### config.mk
export PLATFORM = ihp-sg13g2
export DESIGN_NAME = fp_operand_stager
export DESIGN_NICKNAME = d
export VERILOG_FILES = /design/src/rtl/fp_operand_stager.sv
export SDC_FILE = /design/constraint.sdc
export NUM_CORES = 1
export LEC_CHECK = 0
export BUFFER_PORTS_ARGS = -buffer_cell sg13g2_buf_2
export CORE_ASPECT_RATIO = 1.25
export CORE_MARGIN = 17
export CORE_UTILIZATION = 49
export DETAILED_ROUTE_END_ITERATION = 6
export MAX_ROUTING_LAYER = Metal4
export PLACE_DENSITY_LB_ADDON = 0.1
export SYNTH_ARGS = -nofsm -noshare
export SYNTH_HDL_FRONTEND = slang
export SYNTH_SLANG_ARGS = --single-unit
### constraint.sdc
create_clock -name clk -period 1.24 [get_ports clk]
set_input_delay 0.124 -clock clk [delete_from_list [all_inputs] [get_ports clk]]
set_output_delay 0.124 -clock clk [all_outputs]
set_load 0.02 [all_outputs]
### src/rtl/fp_operand_stager.sv
// fp_operand_stager
//   Pairs consecutive packed IEEE-754 single-precision words from a
//   valid/ready stream into operands A and B for a combinational adder.
//   Each pair is unpacked into sign/exponent/fraction fields.
//   Denormals are flushed to zero.
//   NaN/Inf/zero cases are resolved here into a bypass result.
//   The staged pair is held bit-stable until downstream accepts it.
// Ports:
//   clk, rst_n          clock, asynchronous active-low reset
//   flush               synchronous abort of partial/staged pair
//   in_valid/in_ready   input handshake, in_data packed word
//   out_valid/out_ready output handshake for the staged pair
//   sign*/exp*/frac*    unpacked operand fields (A=1, B=2)
//   special             adder result must be replaced by special_result
//   special_result      packed bypass result
//   pair_cnt            count of pairs transferred downstream (wraps)
module fp_operand_stager #(
  parameter int unsigned CNT_W = 16,
  parameter logic [31:0] QNAN  = 32'h7FC0_0000
) (
  input  logic             clk,
  input  logic             rst_n,
  input  logic             flush,
  input  logic             in_valid,
  output logic             in_ready,
  input  logic [31:0]      in_data,
  output logic             out_valid,
  input  logic             out_ready,
  output logic             sign1,
  output logic             sign2,
  output logic [7:0]       exp1,
  output logic [7:0]       exp2,
  output logic [22:0]      frac1,
  output logic [22:0]      frac2,
  output logic             special,
  output logic [31:0]      special_result,
  output logic [CNT_W-1:0] pair_cnt
);

  typedef enum logic [1:0] {WAIT_A, WAIT_B, FULL} state_t;

  state_t            state_q, state_d;
  logic [31:0]       a_q, a_d;
  logic              sign1_q, sign1_d, sign2_q, sign2_d;
  logic [7:0]        exp1_q, exp1_d, exp2_q, exp2_d;
  logic [22:0]       frac1_q, frac1_d, frac2_q, frac2_d;
  logic              special_q, special_d;
  logic [31:0]       sres_q, sres_d;
  logic [CNT_W-1:0]  cnt_q, cnt_d;

  // Classification of the pair being formed: A from a_q, B from in_data.
  logic        sa, sb;
  logic [7:0]  ea, eb;
  logic [22:0] fa, fb;
  logic        a_zero, b_zero, a_inf, b_inf, a_nan, b_nan;
  logic        cls_special;
  logic [31:0] cls_result;

  always_comb begin
    sa     = a_q[31];
    ea     = a_q[30:23];
    fa     = a_q[22:0];
    sb     = in_data[31];
    eb     = in_data[30:23];
    fb     = in_data[22:0];
    a_zero = (ea == '0);
    b_zero = (eb == '0);
    a_inf  = (ea == '1) && (fa == '0);
    b_inf  = (eb == '1) && (fb == '0);
    a_nan  = (ea == '1) && (fa != '0);
    b_nan  = (eb == '1) && (fb != '0);

    cls_special = 1'b1;
    cls_result  = '0;
    if (a_nan || b_nan || (a_inf && b_inf && (sa != sb))) begin
      cls_result = QNAN;
    end else if (a_inf) begin
      cls_result = a_q;
    end else if (b_inf) begin
      cls_result = in_data;
    end else if (a_zero && b_zero) begin
      cls_result = {sa & sb, 31'b0};
    end else if (a_zero) begin
      cls_result = in_data;
    end else if (b_zero) begin
      cls_result = a_q;
    end else begin
      cls_special = 1'b0;
    end
  end

  always_comb begin
    state_d   = state_q;
    a_d       = a_q;
    sign1_d   = sign1_q;
    sign2_d   = sign2_q;
    exp1_d    = exp1_q;
    exp2_d    = exp2_q;
    frac1_d   = frac1_q;
    frac2_d   = frac2_q;
    special_d = special_q;
    sres_d    = sres_q;
    cnt_d     = cnt_q;
    in_ready  = 1'b1;

    unique case (state_q)
      WAIT_A: begin
        if (in_valid) begin
          a_d     = in_data;
          state_d = WAIT_B;
        end
      end
      WAIT_B: begin
        if (in_valid) begin
          sign1_d   = sa;
          sign2_d   = sb;
          exp1_d    = ea;
          exp2_d    = eb;
          frac1_d   = a_zero ? '0 : fa;
          frac2_d   = b_zero ? '0 : fb;
          special_d = cls_special;
          sres_d    = cls_result;
          state_d   = FULL;
        end
      end
      FULL: begin
        in_ready = out_ready;
        if (out_ready) begin
          cnt_d = cnt_q + CNT_W'(1);
          // The transfer edge doubles as the capture edge for the next A.
          if (in_valid) begin
            a_d     = in_data;
            state_d = WAIT_B;
          end else begin
            state_d = WAIT_A;
          end
        end
      end
      default: state_d = WAIT_A;
    endcase

    // Flush overrides everything, including a transfer in the same cycle.
    if (flush) begin
      state_d = WAIT_A;
      cnt_d   = cnt_q;
    end
  end

  always_ff @(posedge clk or negedge rst_n) begin
    if (!rst_n) begin
      state_q   <= WAIT_A;
      a_q       <= '0;
      sign1_q   <= 1'b0;
      sign2_q   <= 1'b0;
      exp1_q    <= '0;
      exp2_q    <= '0;
      frac1_q   <= '0;
      frac2_q   <= '0;
      special_q <= 1'b0;
      sres_q    <= '0;
      cnt_q     <= '0;
    end else begin
      state_q   <= state_d;
      a_q       <= a_d;
      sign1_q   <= sign1_d;
      sign2_q   <= sign2_d;
      exp1_q    <= exp1_d;
      exp2_q    <= exp2_d;
      frac1_q   <= frac1_d;
      frac2_q   <= frac2_d;
      special_q <= special_d;
      sres_q    <= sres_d;
      cnt_q     <= cnt_d;
    end
  end

  assign out_valid      = (state_q == FULL);
  assign sign1          = sign1_q;
  assign sign2          = sign2_q;
  assign exp1           = exp1_q;
  assign exp2           = exp2_q;
  assign frac1          = frac1_q;
  assign frac2          = frac2_q;
  assign special        = special_q;
  assign special_result = sres_q;
  assign pair_cnt       = cnt_q;

endmodule

### ihp-sg13g2_excerpts/config.mk
# Some lines of ihp-sg13g2/config.mk
# A value set with ?= is a default, which the design's own settings replace.
export DONT_USE_CELLS += \
sg13g2_lgcp_1 \
sg13g2_sighold \
sg13g2_slgcp_1 \
sg13g2_dfrbp_2
export IO_PLACER_V ?= Metal2
export IO_PLACER_H ?= Metal3
export MIN_ROUTING_LAYER    ?= Metal2
export MAX_ROUTING_LAYER    ?= Metal5
### ihp-sg13g2_excerpts/tech.lef
# Some lines of ihp-sg13g2/lef/sg13g2_tech.lef
LAYER Metal2
  TYPE ROUTING ;
  DIRECTION VERTICAL ;
  PITCH 0.48 ;
  WIDTH 0.20 ;
END Metal2
LAYER Metal3
  TYPE ROUTING ;
  DIRECTION HORIZONTAL ;
  PITCH 0.42 ;
  WIDTH 0.20 ;
END Metal3
LAYER Metal4
  TYPE ROUTING ;
  DIRECTION VERTICAL ;
  PITCH 0.48 ;
  WIDTH 0.20 ;
END Metal4
LAYER Metal5
  TYPE ROUTING ;
  DIRECTION HORIZONTAL ;
  PITCH 0.42 ;
  WIDTH 0.20 ;
END Metal5
# Some lines of ihp-sg13g2/lef/sg13g2_stdcell.lef
SITE CoreSite
  CLASS CORE ;
  SIZE 0.48 BY 3.78 ;
END CoreSite
### ihp-sg13g2_excerpts/setRC.tcl
# Some lines of ihp-sg13g2/setRC.tcl
# Resistance in kohm and capacitance in pF, per um of wire. Final timing uses extracted values instead.
set_layer_rc -layer Metal2 -resistance 2.53519E-03 -capacitance 1.69121E-04
set_layer_rc -layer Metal3 -resistance 1.54329E-03 -capacitance 1.82832E-04
set_layer_rc -layer Metal4 -resistance 6.31424E-04 -capacitance 1.66454E-04
set_layer_rc -layer Metal5 -resistance 6.84051E-04 -capacitance 8.57431E-05
set_wire_rc -signal -resistance 2.07259E-03 -capacitance 1.73072E-04
set_wire_rc -clock -resistance 2.48603E-03 -capacitance 1.44812E-04
### ihp-sg13g2_excerpts/cells.lib
/* Excerpt of the cell library that the flow read, with its values unchanged. It holds, for a
   selection of cell families, the type with the most instances after synthesis of run 1. It also
   covers part of the worst setup path after layout of run 1. Some of that path's arcs have their
   delay table, in full. Where several tables fit an arc's edges, the slowest sets its delay; tables
   that set no delay on this path are left out. Other cells, attributes and tables are omitted. */
/* ihp-sg13g2/lib/sg13g2_stdcell_typ_1p20V_25C.lib */
library (sg13g2_stdcell_typ_1p20V_25C) {
  delay_model : table_lookup;
  capacitive_load_unit (1,pf);
  leakage_power_unit : "1pW";
  time_unit : "1ns";
  voltage_unit : "1V";
  input_threshold_pct_fall : 50;
  input_threshold_pct_rise : 50;
  nom_temperature : 25;
  nom_voltage : 1.2;
  output_threshold_pct_fall : 50;
  output_threshold_pct_rise : 50;
  slew_lower_threshold_pct_fall : 20;
  slew_lower_threshold_pct_rise : 20;
  slew_upper_threshold_pct_fall : 80;
  slew_upper_threshold_pct_rise : 80;
  operating_conditions (sg13g2_stdcell_typ_1p20V_25C) {
    process : 1;
    temperature : 25;
    voltage : 1.2;
  }
  lu_table_template (TIMING_DELAY_7x7ds1) {
    variable_1 : input_net_transition;
    variable_2 : total_output_net_capacitance;
  }
  cell (sg13g2_a22oi_1) {
    area : 10.8486;
    cell_leakage_power : 138.865;
    pin (Y) {
      direction : "output";
      function : "!((A1*A2)+(B1*B2))";
      max_capacitance : 0.3;
    }
    pin (A1) {
      direction : "input";
      capacitance : 0.00310361;
      rise_capacitance : 0.00308057;
      fall_capacitance : 0.00312665;
    }
    pin (A2) {
      direction : "input";
      capacitance : 0.00309569;
      rise_capacitance : 0.00314706;
      fall_capacitance : 0.00304433;
    }
    pin (B1) {
      direction : "input";
      capacitance : 0.00303787;
      rise_capacitance : 0.00317505;
      fall_capacitance : 0.0029007;
    }
    pin (B2) {
      direction : "input";
      capacitance : 0.00301539;
      rise_capacitance : 0.00307879;
      fall_capacitance : 0.002952;
    }
  }
  cell (sg13g2_buf_8) {
    area : 23.5872;
    pin (X) {
      direction : "output";
      function : "A";
      max_capacitance : 2.4;
      timing () {
        related_pin : "A";
        timing_sense : positive_unate;
        timing_type : combinational;
        cell_fall (TIMING_DELAY_7x7ds1) {
          index_1 ("0.0186, 0.0966, 0.174, 0.3294, 0.6408, 1.263, 2.5074");
          index_2 ("0.001, 0.1872, 0.312, 0.5184, 0.864, 1.44, 2.4");
          values ( \
            "0.0630408, 0.128584, 0.164302, 0.222447, 0.319423, 0.480942, 0.749679", \
            "0.100198, 0.166951, 0.202729, 0.260967, 0.357986, 0.519298, 0.787991", \
            "0.124937, 0.193854, 0.229647, 0.287936, 0.384826, 0.546217, 0.814808", \
            "0.160674, 0.234479, 0.270332, 0.328381, 0.425315, 0.58644, 0.855168", \
            "0.209615, 0.292884, 0.329405, 0.386781, 0.483137, 0.643491, 0.912004", \
            "0.270826, 0.368124, 0.405768, 0.465241, 0.5607, 0.720198, 0.98756", \
            "0.347584, 0.465706, 0.509064, 0.569767, 0.666411, 0.82741, 1.09411" \
          );
        }
      }
    }
    pin (A) {
      direction : "input";
      capacitance : 0.00856578;
      rise_capacitance : 0.00870885;
      fall_capacitance : 0.00842272;
    }
  }
  cell (sg13g2_dfrbpq_1) {
    area : 48.9888;
    cell_leakage_power : 510.516;
    pin (Q) {
      direction : "output";
      function : "IQ";
      max_capacitance : 0.3;
    }
    pin (CLK) {
      direction : "input";
      capacitance : 0.00276968;
      rise_capacitance : 0.00296935;
      fall_capacitance : 0.00253673;
    }
    pin (D) {
      direction : "input";
      capacitance : 0.00141962;
      rise_capacitance : 0.00140953;
      fall_capacitance : 0.00142972;
    }
    pin (RESET_B) {
      direction : "input";
      capacitance : 0.00508666;
      rise_capacitance : 0.00509659;
      fall_capacitance : 0.00507838;
    }
    ff (IQ,IQN) {
      clear : "RESET_B'";
      clocked_on : "CLK";
      next_state : "D";
    }
  }
  cell (sg13g2_inv_1) {
    area : 5.4432;
    cell_leakage_power : 63.0032;
    pin (Y) {
      direction : "output";
      function : "!(A)";
      max_capacitance : 0.3;
    }
    pin (A) {
      direction : "input";
      capacitance : 0.00286745;
      rise_capacitance : 0.0029192;
      fall_capacitance : 0.00281571;
    }
  }
  cell (sg13g2_o21ai_1) {
    area : 9.072;
    pin (Y) {
      direction : "output";
      function : "!((A1+A2)*B1)";
      max_capacitance : 0.3;
      timing () {
        related_pin : "B1";
        timing_sense : negative_unate;
        timing_type : combinational;
        when : "(!A1 * A2)";
        cell_fall (TIMING_DELAY_7x7ds1) {
          index_1 ("0.0186, 0.0966, 0.174, 0.3294, 0.6408, 1.263, 2.5074");
          index_2 ("0.001, 0.0234, 0.039, 0.0648, 0.108, 0.18, 0.3");
          values ( \
            "0.0305325, 0.125421, 0.189685, 0.295857, 0.473533, 0.769475, 1.2627", \
            "0.0513187, 0.164905, 0.230136, 0.336448, 0.514298, 0.81075, 1.30396", \
            "0.0623565, 0.198658, 0.268314, 0.376429, 0.554242, 0.850408, 1.34397", \
            "0.0764785, 0.250706, 0.332275, 0.450627, 0.633447, 0.929889, 1.42266", \
            "0.0946925, 0.325776, 0.429484, 0.57201, 0.778373, 1.08925, 1.58432", \
            "0.116567, 0.429012, 0.565673, 0.750947, 1.00547, 1.36629, 1.89842", \
            "0.139551, 0.558188, 0.747135, 0.995308, 1.33004, 1.78661, 2.42144" \
          );
        }
      }
    }
    pin (A1) {
      direction : "input";
      capacitance : 0.00337155;
      rise_capacitance : 0.00346418;
      fall_capacitance : 0.00327892;
    }
    pin (A2) {
      direction : "input";
      capacitance : 0.0033406;
      rise_capacitance : 0.00352754;
      fall_capacitance : 0.00315366;
    }
    pin (B1) {
      direction : "input";
      capacitance : 0.00320963;
      rise_capacitance : 0.00329962;
      fall_capacitance : 0.00311964;
    }
  }
}
### Use of the excerpt's cells after synthesis of run 1

Cells by type
* dfrbpq_1: count 147, area of all instances 7201.4 µm²
* a22oi_1: count 67, area of all instances 726.9 µm²
* inv_1: count 56, area of all instances 304.8 µm²
* o21ai_1: count 32, area of all instances 290.3 µm²
* buf_8: count 1, area of all instances 23.6 µm²
* types not in the excerpt (25): count 225, area of all instances 2581.9 µm²
* total: count 528, area of all instances 11128.8 µm²

### Cell delays on the worst setup path of the routed design of run 1

With extracted wires. A load is pins plus wire; the timer also models wire resistance, so a delay can differ from the table's value at that load.

* path kind: flip-flop to flip-flop
* launch clock arrival: 0.3628 ns

Arcs
* dfrbpq_2: pins CLK -> Q, edges rise -> fall, input wire delay 0.0000 ns, input slew 0.0235 ns, fanout 2, load capacitance 0.0102 pF, cell delay 0.1816 ns, output arrival 0.5443 ns
* nor4_2: pins A -> Y, edges fall -> rise, input wire delay 0.0001 ns, input slew 0.0293 ns, fanout 1, load capacitance 0.0108 pF, cell delay 0.1738 ns, output arrival 0.7182 ns
* nand4_1: pins B -> Y, edges rise -> fall, input wire delay 0.0002 ns, input slew 0.1487 ns, fanout 2, load capacitance 0.0087 pF, cell delay 0.1753 ns, output arrival 0.8937 ns
* o21ai_1: pins A2 -> Y, edges fall -> rise, input wire delay 0.0001 ns, input slew 0.1409 ns, fanout 1, load capacitance 0.0055 pF, cell delay 0.1345 ns, output arrival 1.0283 ns
* o21ai_1: pins B1 -> Y, edges rise -> fall, input wire delay 0.0001 ns, input slew 0.1048 ns, fanout 2, load capacitance 0.0091 pF, cell delay 0.0942 ns, output arrival 1.1225 ns
* or2_2: pins A -> X, edges fall -> fall, input wire delay 0.0001 ns, input slew 0.0753 ns, fanout 3, load capacitance 0.0336 pF, cell delay 0.1986 ns, output arrival 1.3212 ns
* buf_8: pins A -> X, edges fall -> fall, input wire delay 0.0006 ns, input slew 0.0796 ns, fanout 8, load capacitance 0.0402 pF, cell delay 0.1058 ns, output arrival 1.4275 ns
* o21ai_1: pins A2 -> Y, edges fall -> rise, input wire delay 0.0010 ns, input slew 0.0314 ns, fanout 1, load capacitance 0.0046 pF, cell delay 0.0887 ns, output arrival 1.5172 ns

* arrival: 1.5173 ns
* data required time: 1.4734 ns
* slack: -0.0438 ns

==> results of run 1 <==
-- synth_stat cells (2+ instances only) --
cell type	instances
xnor2_1	12
nor3_1	5
nor2b_1	3
inv_1	56
dfrbpq_1	147
nand2_1	41
or2_1	3
and2_1	5
nand3_1	4
a21oi_1	9
buf_4	2
and3_1	2
mux2_1	49
nand2b_1	2
nand4_1	10
a221oi_1	9
buf_1	30
and4_1	2
xor2_1	6
a22oi_1	67
o21ai_1	32
nor4_1	15
nor2_1	10
-- path summary, 6_finish.rpt --
path	end	startpoint	slack, ps	depth (start not counted)
setup / recovery	special_result[11]	a_q[4]	-40	7
min in group asynchronous	pair_cnt[5]	rst_n	210	2
max in group asynchronous	special_result[24]	rst_n	700	3
hold reg to reg	special_result[0]	special_result[0]	280	2
hold / removal	special_result[13]	in_data[13]	30	3
setup reg to reg	special_result[11]	a_q[4]	-40	7
-- where the power goes --
group          switching (mW)  internal (mW)  total [mW]
combinational            1.35           1.12        2.47
clock                    1.66           3.85        5.51
sequential              0.415           7.80        8.22
-- registers in the layout, summed over array words and instances (netlist names) --
register        cells
exp1                8
sign2               1
exp2                8
special_result     32
pair_cnt           16
frac2              23
state_q             2
a_q                32
special             1
frac1              23
sign1               1
-- cell type report --
type	count	area (um^2)	share of cell area, %
inverters	56	305	1.97
multi-input cells	291	3420	22.1
repair buffers	312	2980	19.2
clock buffers	49	1500	9.71
clock inverters	13	70.8	0.457
flip-flops and latches	147	7220	46.6
-- worst max-delay path: cells and delay by family, from the launching register on --
kind	cells	cell delay [ps]
AND/OR/NAND/NOR	3	550
AO/OA/AOI/OAI	3	310
flip-flops	1	180
buffers and inverters	1	110
-- stage by stage --
stage | total power [mW] | hold WS [ps] | TNS [ps]
after global placement | 10.6 | 264 | -2400
after detailed placement | 10.7 | 267 | -3290
after CTS | 16.3 | 0.821 | 0
after floorplan | 9.37 | 177 | -186
final | 16.2 | 33.9 | -570
after global routing | 16.8 | 28.6 | -2910
-- kinds of logic (layout without fill, tap and decap cells) --
family	after synthesis	after routing	synth area share, %
compound gates	118	118	11.2
xor+xnor	18	18	2.35
simple gates	106	106	8.54
flops	147	147	64.7
buf+inv	90	430	5.25
mux	49	49	7.99
-- cell usage in the layout (no fill, tap or decap), types with 4 or more instances in the layout --
cell type | Yosys | routed
nor4_2 | 0 | 5
nand2_1 | 41 | 41
and2_1 | 5 | 4
nand3_1 | 4 | 4
buf_2 | 1 | 180
dfrbpq_1 | 147 | 139
dfrbpq_2 | 0 | 8
nor2_1 | 10 | 8
a21oi_1 | 9 | 9
nand4_1 | 10 | 10
o21ai_1 | 32 | 32
buf_4 | 2 | 8
dlygate4sd3_1 | 0 | 15
xor2_1 | 6 | 6
buf_8 | 1 | 45
mux2_1 | 49 | 49
a22oi_1 | 67 | 67
nor3_1 | 5 | 4
inv_1 | 56 | 69
buf_16 | 0 | 16
a221oi_1 | 9 | 9
xnor2_1 | 12 | 12
nor4_1 | 15 | 10
buf_1 | 30 | 97
-- layer usage --
metal   wire [um]  up-vias
Metal3      10900      116
Metal1          -     2679
Metal4        729        0
Metal2      14100     2468
Metal5          0        -
-- timing repair --
action	in CTS	in global routing
hold buffers	15	0
setup buffers	2	5
cloned	0	0
pin swaps	7	37
resized for setup	16	22
setup endpoints to repair	31	52
endpoints found under the hold margin	25	0
==> flow_metrics.py, run 1 <==
metrics = {
    "status": {
        "status": "finished, violations left",
        "violations": "max-fanout violations, negative setup slack",
    },
    "route": {
        "vias_per_cell": 6.06,
        "final_antenna_net_count": 0,
        "drc_errors": 0,
        "dr.pass1.iters": 4,
        "drtIter0Drc": 306,
        "num_vias": 5263,
        "post_drt_wl_per_cell_um": 29.6,
        "routed_wl_um": 25700,
    },
    "floorplan": {
        "dieArea_mm2": 0.0342,
        "io_pins": 152,
        "die_x_um": 169,
        "core_area_mm2": 0.0224,
        "tap_cells": 0,
        "die_height_um": 203,
        "std_cell_rows": 44,
        "start_util_pct": 49.8,
    },
    "finish": {
        "fin_area_mm2": 0.0155,
        "drive_above_1_share_pct": 31.1,
        "antenna_cells": 0,
        "fin_cells": 868,
        "area_growth_pct": 39.2,
        "layout.nets": 894,
        "fin_util_pct": 69.3,
        "fillerInstances": 998,
    },
    "grt": {
        "grt.metal4_usage_pct": 0.183,
        "grt_overflow_total": 0,
        "busiest_layer": "Metal2",
        "grt_pass1_vias": 5610,
        "grt_pass1_wl_um": 39500,
        "metal3_usage_pct": 14.9,
        "antenna_found_initial": 0,
        "grt_use_metal2_pct": 26.6,
        "grt_max_degree": 17,
        "grt_util_all_layers_pct": 14.0,
    },
    "sta": {
        "clock.fmax_mhz": 779,
        "worst_pin_slew_ps": 251,
        "finClkSkew_ps": 5.07,
        "grt_setup_unrepaired": "true",
        "drv_fanout": 1,
        "post-route-period-util_pct": 104,
        "final.min_clock_period_ps": 1280,
        "setup_violations": 23,
        "max-slew-margin-rel_pct": 90.0,
        "hold_violations": 0,
        "setup_ws_ps": -43.8,
        "slew_viol_final": 0,
    },
    "clock_network": {
        "clk_latency_ps": 370,
        "cts_tree": "built",
        "cts_buffers": 49,
        "htree_levels": 5,
        "cts.sinks": 147,
        "path_clk_slew_ps": 20,
        "clock_path_buffers": 3,
        "root_buffer": "buf_8",
    },
    "synth": {
        "synth_nets": 565,
        "synth.top_cell.area_share_pct": 64.7,
        "netlist_area_mm2": 0.0111,
        "ys.flop_type": "dfrbpq_1",
        "yosys_warnings": 1,
        "yosys-top-cells-area": "dfrbpq_1, mux2_1, a22oi_1, inv_1, nand2_1",
        "syn_area_per_cell_um2": 21.1,
        "synth_area_leader_cell": "dfrbpq_1",
        "synth-seq-cells": 147,
        "syn_inst": 528,
        "synth-seq-area-share_pct": 64.7,
        "synth.distinct_cells": 30,
    },
    "pwr": {
        "vdd_ir_drop_max_v": 0.0179,
        "p_leak_nw": 563,
        "powerDensity_mw_per_mm2": 1050,
    },
    "worst_setup_path": {
        "path_class": "flip-flop to flip-flop",
        "critPathSlowestCell": "or2_2",
        "crit_arrival_ps": 1520,
        "cp.required_ps": 1470,
        "cp_max_fo": 8,
        "cp-end-kind": "flip-flop",
        "cpPeakStageDelay_ps": 200,
        "crit_chain": "nor4_2 > nand4_1 > o21ai_1 > o21ai_1 > or2_2 > buf_8 > o21ai_1",
        "start_kind": "flip-flop",
        "crit_top_cell": "o21ai_1",
    },
    "place": {
        "gp_congestion": 0.696,
        "place_ws_ps": -175,
        "port_buffers": 151,
        "post_dp_cell_area_mm2": 0.0135,
        "dpl.cell_count": 787,
        "dp_hpwl_um": 19800,
    },
    "flow_run": {
        "maxCapViolCount": 0,
    },
    "min_path": {
        "hold_path.class": "input port to flip-flop",
    },
}
Note: power is estimated with default switching activity, not from simulation.
==> inputs of run 2 (changes only) <==
--- a/config.mk
+++ b/config.mk
@@ -5,13 +5,14 @@
 export SDC_FILE = /design/constraint.sdc
 export NUM_CORES = 1
 export LEC_CHECK = 0
-export BUFFER_PORTS_ARGS = -buffer_cell sg13g2_buf_2
 export CORE_ASPECT_RATIO = 1.25
 export CORE_MARGIN = 17
-export CORE_UTILIZATION = 49
+export CORE_UTILIZATION = 55
 export DETAILED_ROUTE_END_ITERATION = 6
+export DONT_BUFFER_PORTS = 1
 export MAX_ROUTING_LAYER = Metal4
 export PLACE_DENSITY_LB_ADDON = 0.1
+export REMOVE_ABC_BUFFERS = 1
 export SYNTH_ARGS = -nofsm -noshare
 export SYNTH_HDL_FRONTEND = slang
 export SYNTH_SLANG_ARGS = --single-unit
==> flow_metrics.py, run 2 (synthesis gave the netlist of run 1 again) <==
metrics = {
    "clock_network": {
        "root_buffer": "buf_8",
        "cts_tree": "built",
        "path_clk_slew_ps": 30,
        "cts.sinks": 147,
        "clock_path_buffers": 3,
        "cts_buffers": 49,
        "clk_latency_ps": 370,
        "htree_levels": 5,
    },
    "grt": {
        "grt_pass1_wl_um": 35600,
        "grt_max_degree": 148,
        "grt_pass1_vias": 4872,
        "grt_overflow_total": 0,
        "antenna_found_initial": 0,
        "grt_util_all_layers_pct": 14.1,
    },
    "sta": {
        "finClkSkew_ps": 6.24,
        "grt_setup_unrepaired": "true",
        "hold_violations": 70,
        "setup_ws_ps": -96.6,
        "clock.fmax_mhz": 748,
        "drv_fanout": 3,
        "hold_ws_ps": -123,
        "post-route-period-util_pct": 108,
        "final.min_clock_period_ps": 1340,
        "max-slew-margin-rel_pct": 87.6,
        "setup_violations": 26,
        "slew_viol_final": 0,
        "worst_pin_slew_ps": 311,
    },
    "route": {
        "wl_metal2_um": 12700,
        "routed_wl_um": 23700,
        "vias_per_cell": 6.66,
        "dr_wl_metal4_um": 761,
        "drc_errors": 0,
        "dr.pass1.iters": 4,
        "final_antenna_net_count": 0,
        "num_vias": 4732,
        "post_drt_wl_per_cell_um": 33.4,
        "metal3WireLength_um": 10300,
        "drtIter0Drc": 267,
    },
    "worst_setup_path": {
        "path_class": "flip-flop to flip-flop",
        "cp_max_fo": 8,
        "crit_top_cell": "o21ai_1",
        "critPathSlowestCell": "or2_2",
        "r2r_end": "special_result[8]",
        "worst-path-buf-inv": 1,
        "worst-r2r-cell-count": 7,
        "r2r_start": "a_q[0]",
        "cp-end-kind": "flip-flop",
        "crit_arrival_ps": 1570,
        "reg2reg_slack_ps": -100,
        "start_kind": "flip-flop",
        "crit_chain": "nor4_2 > nand4_1 > o21ai_1 > o21ai_1 > or2_2 > buf_8 > o21ai_1",
        "cp.required_ps": 1470,
        "cpPeakStageDelay_ps": 210,
        "critical_path.top_delay_family": "simple AND/OR/NAND/NOR gates",
    },
    "floorplan": {
        "die_height_um": 193,
        "die_x_um": 161,
        "tap_cells": 0,
        "core_area_mm2": 0.0196,
        "std_cell_rows": 41,
        "dieArea_mm2": 0.0311,
        "io_pins": 152,
        "start_util_pct": 56.7,
    },
    "place": {
        "gp_congestion": 0.673,
        "place_ws_ps": -285,
        "dp_hpwl_um": 16400,
        "port_buffers": 0,
    },
    "status": {
        "violations": "negative hold slack, max-fanout violations, negative setup slack",
        "status": "finished, violations left",
    },
    "finish": {
        "final_cell_mix": "dfrbpq_1, buf_1, inv_1",
        "area_growth_pct": 27.3,
        "layout_commonest_cell": "dfrbpq_1",
        "fillerInstances": 810,
        "antenna_cells": 0,
        "layout.nets": 737,
        "fin_util_pct": 72.2,
        "drive_above_1_share_pct": 12.8,
    },
    "flow_run": {
        "maxCapViolCount": 0,
    },
    "pwr": {
        "power_mw": 15.6,
        "vdd_ir_drop_max_v": 0.0212,
        "p_leak_nw": 466,
        "powerDensity_mw_per_mm2": 1100,
    },
    "min_path": {
        "hold_path.class": "input port to asynchronous set/reset pin",
    },
}
[run 2: cell count changes in the layout (fill, tap and decap cells not counted), moves of 6 or more]
cell / delta
dlygate4sd3_1: +22
buf_8: -6
buf_1: -8
buf_2: -167
dfrbpq_2: -7
dfrbpq_1: +7
[run 2: worst register-to-register path, delay by kind of cell (launching register included)]
family | cells | stage delay, ps
buffers and inverters | 1 | 110
AOI/OAI and AO/OA | 3 | 330
and+or+nand+nor | 3 | 580
DFF | 1 | 180
[run 2: routing by layer]
metal	track usage, %	up-vias	share of wire (%)
Metal5	-	-	0
Metal4	0.294	0	3.2
Metal3	15.5	116	43
Metal2	26.2	2265	53
Metal1	-	2351	-
[run 2: how the worst max path moves through the flow]
stage                               to        from  slack [ps]  depth (start not counted)
floorplan            special_result[0]  state_q[0]       -3380                          4
global placement     special_result[7]      a_q[7]        -220                          8
detailed placement   special_result[1]      a_q[7]        -290                          8
CTS                  special_result[8]      a_q[0]        -120                          7
global route        special_result[16]      a_q[0]        -210                          7
finish               special_result[8]      a_q[0]        -100                          7
[run 2: report_power, final]
group | switching, mW | internal (mW) | total [mW]
sequential | 0.955 | 7.80 | 8.76
clock | 1.67 | 3.85 | 5.53
combinational | 0.618 | 0.691 | 1.31
total | 3.25 | 12.3 | 15.6
[run 2: through the flow]
stage	instances	hold WS [ps]	area (um^2)	setup TNS, ps
after floorplan	494	177	10900	-282220
after detailed placement	608	186	11800	-5970
after global routing	711	-4.48	14200	-5350
final	711	-123	14200	-1650
after global placement	608	183	11800	-4880
after CTS	703	-151	14000	-2040
[run 2: layout make-up]
cell class	instances	area (um^2)	area share (%)
sequential	147	7200	50.8
multi-input combinational	291	3400	24.0
timing repair buffer	155	1690	11.9
clock buffer	49	1500	10.6
inverter	56	305	2.15
clock inverter	13	70.8	0.499
[run 2: what timing repair did]
item                                    4_1_cts  5_1_grt
hold buffers                                 34        4
gates cloned                                  0        0
endpoints found under the hold margin       244       68
gates resized for setup                      10       10
endpoints found under the setup margin       40       68
pin swaps                                    22        6
setup buffers                                 1        4
==> inputs of run 3 (changes only) <==
--- a/config.mk
+++ b/config.mk
@@ -10,6 +10,7 @@
 export CORE_UTILIZATION = 55
 export DETAILED_ROUTE_END_ITERATION = 6
 export DONT_BUFFER_PORTS = 1
+export HOLD_SLACK_MARGIN = 0.12
 export MAX_ROUTING_LAYER = Metal4
 export PLACE_DENSITY_LB_ADDON = 0.1
 export REMOVE_ABC_BUFFERS = 1
==> flow_metrics.py, run 3 (synthesis gave the netlist of run 1 again) <==
metrics = {
    "grt": {
        "grt_util_all_layers_pct": 14.2,
        "grt_overflow_total": 0,
        "grt_pass1_vias": 4872,
        "grt_max_degree": 148,
        "grt_pass1_wl_um": 35700,
        "antenna_found_initial": 0,
    },
    "finish": {
        "fin_cells": 709,
        "area_growth_pct": 26.8,
        "fin_area_mm2": 0.0141,
        "final_cell_mix": "dfrbpq_1, buf_1, inv_1",
        "multi_input_area_mm2": 0.00340,
        "seq_area_mm2": 0.00720,
        "fillerInstances": 815,
        "drive_above_1_share_pct": 12.7,
        "layout_commonest_cell": "dfrbpq_1",
        "layout.nets": 735,
        "antenna_cells": 0,
    },
    "sta": {
        "hold_violations": 106,
        "finClkSkew_ps": 8.13,
        "drv_fanout": 1,
        "setup_ws_ps": -93.3,
        "grt_setup_unrepaired": "true",
        "post-route-period-util_pct": 108,
        "setup_violations": 24,
        "worst_pin_slew_ps": 224,
        "final.min_clock_period_ps": 1330,
        "hold_ws_ps": -139,
        "slew_viol_final": 0,
        "max-slew-margin-rel_pct": 91.0,
        "clock.fmax_mhz": 750,
    },
    "clock_network": {
        "root_buffer": "buf_8",
        "path_clk_slew_ps": 30,
        "htree_levels": 5,
        "cts_tree": "built",
        "cts.sinks": 147,
        "clock_path_buffers": 3,
        "clk_latency_ps": 370,
        "cts_buffers": 49,
    },
    "route": {
        "vias_per_cell": 6.75,
        "routed_wl_um": 23600,
        "metal3WireLength_um": 10300,
        "drc_errors": 0,
        "dr_wl_metal4_um": 785,
        "drtIter0Drc": 324,
        "dr.pass1.iters": 4,
        "wl_metal2_um": 12500,
        "num_vias": 4786,
        "post_drt_wl_per_cell_um": 33.3,
        "final_antenna_net_count": 0,
    },
    "floorplan": {
        "core_area_mm2": 0.0196,
        "io_pins": 152,
        "dieArea_mm2": 0.0311,
        "std_cell_rows": 41,
        "start_util_pct": 56.7,
        "tap_cells": 0,
        "die_height_um": 193,
        "die_x_um": 161,
    },
    "place": {
        "dpl.cell_count": 608,
        "post_dp_cell_area_mm2": 0.0118,
        "dp_hpwl_um": 16400,
        "port_buffers": 0,
        "place_ws_ps": -285,
        "gp_congestion": 0.673,
    },
    "status": {
        "violations": "negative hold slack, max-fanout violations, negative setup slack",
        "status": "finished, violations left",
    },
    "worst_setup_path": {
        "critPathSlowestCell": "or2_2",
        "cpPeakStageDelay_ps": 210,
        "crit_top_cell": "o21ai_1",
        "worst-path-buf-inv": 1,
        "worst-r2r-cell-count": 7,
        "cp.required_ps": 1470,
        "crit_chain": "nor4_1 > nand4_1 > o21ai_1 > o21ai_1 > or2_2 > buf_2 > o21ai_1",
        "crit_arrival_ps": 1570,
        "cp_max_fo": 5,
        "path_class": "flip-flop to flip-flop",
        "r2r_start": "a_q[18]",
        "start_kind": "flip-flop",
        "critical_path.top_delay_family": "simple AND/OR/NAND/NOR gates",
        "r2r_end": "special_result[21]",
        "reg2reg_slack_ps": -90,
        "cp-end-kind": "flip-flop",
    },
    "pwr": {
        "vdd_ir_drop_max_v": 0.0212,
        "power_mw": 15.6,
        "p_leak_nw": 468,
        "powerDensity_mw_per_mm2": 1100,
    },
    "min_path": {
        "hold_path.class": "input port to asynchronous set/reset pin",
    },
    "flow_run": {
        "maxCapViolCount": 0,
    },
}
run 3: cell count changes in the layout (fill, tap and decap cells not counted), sizes merged:
cell,change
dlygate4sd3,-1
buf,-1
run 3: worst max path at each step:
stage | startpoint | end | slack [ps] | cells past startpoint
finish | a_q[18] | special_result[21] | -90 | 7
floorplan | state_q[0] | special_result[0] | -3380 | 4
global route | a_q[0] | special_result[16] | -210 | 7
detailed placement | a_q[7] | special_result[1] | -290 | 8
global placement | a_q[7] | special_result[7] | -220 | 8
CTS | a_q[0] | special_result[8] | -120 | 7
run 3: power by group:
part | switching [mW] | internal [mW]
Combinational | 0.590 | 0.683
Sequential | 0.955 | 7.80
Clock | 1.67 | 3.85
run 3: area by class of cell:
class	instances	area share, %
Inverter	56	2.16
Multi-Input combinational cell	291	24.1
Clock inverter	13	0.501
Timing Repair Buffer	153	11.5
Sequential cell	147	51.0
Clock buffer	49	10.7
run 3: repair_timing:
action / CTS / global route
pin swaps: 22 / 7
hold buffers: 35 / 1
setup buffers: 1 / 4
setup endpoints to repair: 40 / 70
endpoints found under the hold margin: 252 / 150
resized for setup: 10 / 10
run 3: metrics by stage:
stage	hold slack [ps]	TNS (ps)	utilization (%)
2_1_floorplan	177	-282220	-
3_3_place_gp	183	-4880	60.3
3_5_place_dp	186	-5970	60.3
4_1_cts	-151	-2040	71.5
5_1_grt	-146	-5350	71.8
6_report	-139	-1630	71.8
run 3: metal layers:
| layer | global-route usage (%) | part of all wire [%] | vias to the layer above |
|---|---|---|---|
| Metal1 | - | - | 2348 |
| Metal4 | 0.221 | 3.3 | 0 |
| Metal5 | - | 0 | - |
| Metal2 | 26.4 | 53 | 2302 |
| Metal3 | 15.5 | 44 | 136 |
